### src/rtl/target_rxtx_arbiter.sv
// Round-robin arbiter sharing the target's SDA RX/TX datapath among engine, DDR-NT and CCC.
// One grant at a time, with a watchdog and EXIT/RESTART abort.
module target_rxtx_arbiter #(
  parameter int TMO_W   = 8,
  parameter int TMO_CYC = 200
) (
  input  logic        i_sys_clk,
  input  logic        i_sys_rst,
  input  logic [2:0]  i_req,
  input  logic [2:0]  i_req_dir,
  input  logic [11:0] i_req_mode,
  input  logic        i_rx_done,
  input  logic        i_tx_done,
  input  logic        i_exitdet_EXIT,
  input  logic        i_rstdet_RESTART,
  output logic [2:0]  o_gnt,
  output logic [2:0]  o_done,
  output logic        o_rx_en,
  output logic [3:0]  o_rx_mode,
  output logic        o_tx_en,
  output logic [3:0]  o_tx_mode,
  output logic [1:0]  o_muxes,
  output logic        o_timeout
);

  typedef enum logic [1:0] {S_IDLE, S_BUSY, S_RELEASE} state_e;

  localparam logic [TMO_W-1:0] TMO_LAST = TMO_W'(TMO_CYC - 1);

  state_e           state_q;
  logic [1:0]       rr_ptr_q;
  logic [1:0]       idx_q;
  logic             dir_q;
  logic [TMO_W-1:0] cnt_q;
  logic [2:0]       gnt_q;
  logic [2:0]       done_q;
  logic             rx_en_q;
  logic [3:0]       rx_mode_q;
  logic             tx_en_q;
  logic [3:0]       tx_mode_q;
  logic [1:0]       muxes_q;
  logic             timeout_q;

  logic [1:0] win_idx;
  logic       win_dir;
  logic [3:0] win_mode;
  logic       act_done;
  logic       req_held;

  function automatic logic [1:0] next_idx(input logic [1:0] p);
    return (p == 2'd2) ? 2'd0 : p + 2'd1;
  endfunction

  // First pending requester starting at the round-robin pointer.
  function automatic logic [1:0] pick_winner(input logic [2:0] req, input logic [1:0] ptr);
    logic [1:0] c;
    logic [1:0] w;
    logic       found;
    c     = ptr;
    w     = 2'd0;
    found = 1'b0;
    for (int k = 0; k < 3; k++) begin
      if (!found && req[c]) begin
        w     = c;
        found = 1'b1;
      end
      c = next_idx(c);
    end
    return w;
  endfunction

  assign win_idx  = pick_winner(i_req, rr_ptr_q);
  assign win_dir  = i_req_dir[win_idx];
  assign win_mode = i_req_mode[{win_idx, 2'b00} +: 4];
  assign act_done = dir_q ? i_tx_done : i_rx_done;
  assign req_held = i_req[idx_q];

  always_ff @(posedge i_sys_clk) begin
    if (i_sys_rst) begin
      state_q   <= S_IDLE;
      rr_ptr_q  <= 2'd0;
      cnt_q     <= '0;
      gnt_q     <= '0;
      done_q    <= '0;
      rx_en_q   <= 1'b0;
      rx_mode_q <= '0;
      tx_en_q   <= 1'b0;
      tx_mode_q <= '0;
      muxes_q   <= '0;
      timeout_q <= 1'b0;
    end else begin
      done_q    <= '0;
      timeout_q <= 1'b0;
      if (i_exitdet_EXIT || i_rstdet_RESTART) begin
        state_q   <= S_IDLE;
        cnt_q     <= '0;
        gnt_q     <= '0;
        rx_en_q   <= 1'b0;
        rx_mode_q <= '0;
        tx_en_q   <= 1'b0;
        tx_mode_q <= '0;
        muxes_q   <= '0;
      end else begin
        case (state_q)
          S_IDLE: begin
            if (|i_req) begin
              state_q   <= S_BUSY;
              cnt_q     <= '0;
              idx_q     <= win_idx;
              dir_q     <= win_dir;
              gnt_q     <= 3'b001 << win_idx;
              muxes_q   <= win_idx;
              rx_en_q   <= ~win_dir;
              rx_mode_q <= win_dir ? 4'd0 : win_mode;
              tx_en_q   <= win_dir;
              tx_mode_q <= win_dir ? win_mode : 4'd0;
            end
          end
          S_BUSY: begin
            cnt_q <= cnt_q + TMO_W'(1);
            // Done beats requester drop, which beats the watchdog.
            if (act_done || !req_held || (cnt_q == TMO_LAST)) begin
              state_q   <= S_RELEASE;
              rr_ptr_q  <= next_idx(idx_q);
              gnt_q     <= '0;
              rx_en_q   <= 1'b0;
              rx_mode_q <= '0;
              tx_en_q   <= 1'b0;
              tx_mode_q <= '0;
              muxes_q   <= '0;
              if (act_done) begin
                done_q <= 3'b001 << idx_q;
              end else if (req_held) begin
                timeout_q <= 1'b1;
              end
            end
          end
          S_RELEASE: begin
            cnt_q   <= '0;
            state_q <= S_IDLE;
          end
          default: state_q <= S_IDLE;
        endcase
      end
    end
  end

  assign o_gnt     = gnt_q;
  assign o_done    = done_q;
  assign o_rx_en   = rx_en_q;
  assign o_rx_mode = rx_mode_q;
  assign o_tx_en   = tx_en_q;
  assign o_tx_mode = tx_mode_q;
  assign o_muxes   = muxes_q;
  assign o_timeout = timeout_q;

endmodule

### config.mk
export PLATFORM = asap7
export DESIGN_NAME = target_rxtx_arbiter
export DESIGN_NICKNAME = d
export VERILOG_FILES = /design/src/rtl/target_rxtx_arbiter.sv
export SDC_FILE = /design/constraint.sdc
export NUM_CORES = 1
export LEC_CHECK = 0
export CAP_MARGIN = 5
export CORE_MARGIN = 0.75
export CORE_UTILIZATION = 55
export CORNER = TC
export DETAILED_ROUTE_END_ITERATION = 8
export DONT_BUFFER_PORTS = 1
export PLACE_DENSITY = 0.79
export SLEW_MARGIN = 20
export SYNTH_ARGS = -nofsm -noshare
export SYNTH_HDL_FRONTEND = slang
export SYNTH_SLANG_ARGS = --single-unit
export TNS_END_PERCENT = 20
### constraint.sdc
# times in ps, capacitances in fF
create_clock -name i_sys_clk -period 280 [get_ports i_sys_clk]
set_input_delay 56 -clock i_sys_clk [delete_from_list [all_inputs] [get_ports i_sys_clk]]
set_output_delay 56 -clock i_sys_clk [all_outputs]
set_load 0.5 [all_outputs]
==> metrics.yaml <==
outcome: "finished, final reports clean"
cp_slowest_cell: "DFFHQNx1"
io_pins: 43
dr_total_vias: 1775
wl_per_cell_um: 1.75
dieArea_um2: 66.1
worstPathCellList: "INVx1 > AO21x1 > AO22x2 > AO21x2 > OR5x1 > AOI21x1"
diodes: 0
clkSinkCount: 32
avgSynthCellArea_um2: 0.124
clock_latency_ps: 53
setup_slack_ps: 13.6
post-synth-top-count-cell: "DFFHQNx1"
syn_to_final_growth_pct: 11.0
wl_m3_um: 219
rr_endpoint: "rr_ptr_q[1]"
post-route-period-util: 0.952
grt_pass1_wl_um: 751
multi_input_area_um2: 12.8
critPathLaunchType: "flop"
cts_setup_buffers: 0
grt_busiest_layer: "M3"
cts_tree: "built"
cp-endpoint: "rr_ptr_q[1]"
grt_pass1_vias: 1671
m3_usage: 0.185
post-place-ws_ps: 18.2
worstPathRequired_ps: 320
whs_ps: 6.66
dpl.hpwl_um: 352
syn_area_um2: 24.2
p_leak_nw: 23.1
hold_class: "in -> reg"
relSlewSlack: 0.742
nets: 228
synthArstFlopShare: 0
synth_flop_cell: "DFFHQNx1"
ys_ff_latch: 32
worst_setup_path_end_kind: "flop"
drv_slew: 0
synth.distinct_cells: 33
gr-total-overflow: 0
routed_wirelength_um: 443
die_w_um: 8.13
grtUsagem4: 0.0388
critPathBufInv: 1
clockRootBuffer: "BUFx2"
postCtsResizedCells: 0
p_per_area_mw_per_mm2: 11300
viasPerCell: 7.02
rows: 24
fill_cells: 231
max-vdd-ir-drop_mv: 3.01
cpPeakStageDelay_ps: 72
clkTransAtPathRegs_ps: 34
yosysWarningCount: 1
drt-m2-wl_um: 146
netlist_instances: 195
cp-startpoint: "idx_q[1]"
fin_cells: 253
crit_arrival_ps: 306
crit_family: "compound AO/OA/AOI/OAI gates"
reg2reg_from: "idx_q[1]"
synth_top_area_cell: "DFFHQNx1"
regArea_um2: 9.33
tns_ps: 0
yosysSeqAreaShare: 0.386
cp_max_fo: 5
yosys.area.top_type_share: 0.386
antenna_left: 0
start_util: 0.566
period_needed_ps: 266
dp_cells: 244
synth_commonest_cells: "DFFHQNx1, INVx1, AND2x2, AO21x1, OA21x2"
path_class: "reg -> reg"
synthTopCellsByArea: "DFFHQNx1, OA21x2, INVx1"
htree_levels: 2
grt_max_degree: 15
cts-hold-fix-buffers: 1
worstHoldPathCells: 2
drc: 0
fmax_ghz: 3.75
gp_congestion: 0.557
port_buffers: 0
reg2reg_depth: 6
drv_cap: 0
final-hold-violation-count: 0
grt_use_total: 0.0897
die_y_um: 8.13
m2_usage: 0.169
synth_nets: 219
rrSetupSlack_ps: 14
worst_pin_slew_ps: 82.4
drive_gt1_frac: 0.283
wl_m4_um: 52
fin_skew_ps: 5.05
cts_made_buffers: 5
drtIter0Drc: 47
core_area_um2: 42.7
dr.pass1.iters: 4
cts_buffer_depth: 2
setup-violations-final: 0
total_power_mw: 0.304
cp.depth: 6
rsz0062_at_grt: "false"
[stage by stage]
step                      area (µm²)   util
after global routing            26.8  0.628
final                           26.8  0.628
after detailed placement        25.7  0.601
after global placement          25.7  0.601
after CTS                       26.8  0.628
after floorplan                 24.2      -
[area by class of cell]
class	count	share of cell area
multi-input cells	124	0.477
flip-flops and latches	32	0.348
well taps	48	0.0522
inverters	31	0.0511
clock buffers	7	0.0375
repair buffers	10	0.0321
clock inverters	1	0.00272
[layer usage]
metal  share of wire  up-vias
M4              0.12       29
M1                 -      696
M6                 0        0
M2              0.33      913
M3              0.49      137
M7                 0        -
M5             0.054        0
[flip-flops by register name, summed over array words and instances, names as in the netlist]
| name | cells |
|---|---|
| o_timeout | 1 |
| o_gnt | 3 |
| o_rx_en | 1 |
| o_done | 3 |
| dir_q | 1 |
| state_q | 2 |
| o_tx_en | 1 |
| cnt_q | 8 |
| idx_q | 2 |
| o_rx_mode | 4 |
| o_tx_mode | 4 |
| rr_ptr_q | 2 |
[worst min path at each step]
stage / start / to / slack [ps]
floorplan: i_sys_rst / rr_ptr_q[1] / 51
global placement: i_sys_rst / rr_ptr_q[1] / 51
detailed placement: i_sys_rst / rr_ptr_q[1] / 51
CTS: i_sys_rst / rr_ptr_q[1] / 5
global route: i_sys_rst / rr_ptr_q[1] / 3
finish: i_sys_rst / rr_ptr_q[1] / 7
[worst reg2reg max path, stage by stage (launching register included)]
cell      delay, ps
DFFHQNx1         72
INVx1            25
AO21x1           27
AO22x2           33
AO21x2           32
OR5x1            51
AOI21x1          13
[report_power, final]
part,internal (mW),leakage (nW),switching (mW)
Sequential,0.140,7.04,0.00316
Combinational,0.0194,14.7,0.0218
Clock,0.0698,1.44,0.0495
[cells by family after synthesis]
family	after synthesis	synth area share
DFF	32	0.386
AOI/OAI and AO/OA	59	0.274
buffers and inverters	39	0.0850
and+or+nand+nor	65	0.255
[placed cells by master (no fill, tap or decap), drive strengths merged, types with 10 or more instances in the layout]
cell type / count
AND2: 15
DFFHQN: 32
NAND2: 10
OA21: 13
BUF: 17
AND3: 14
INV: 32
OR3: 11
AO21: 14
Power figures use the tool's default switching activity.
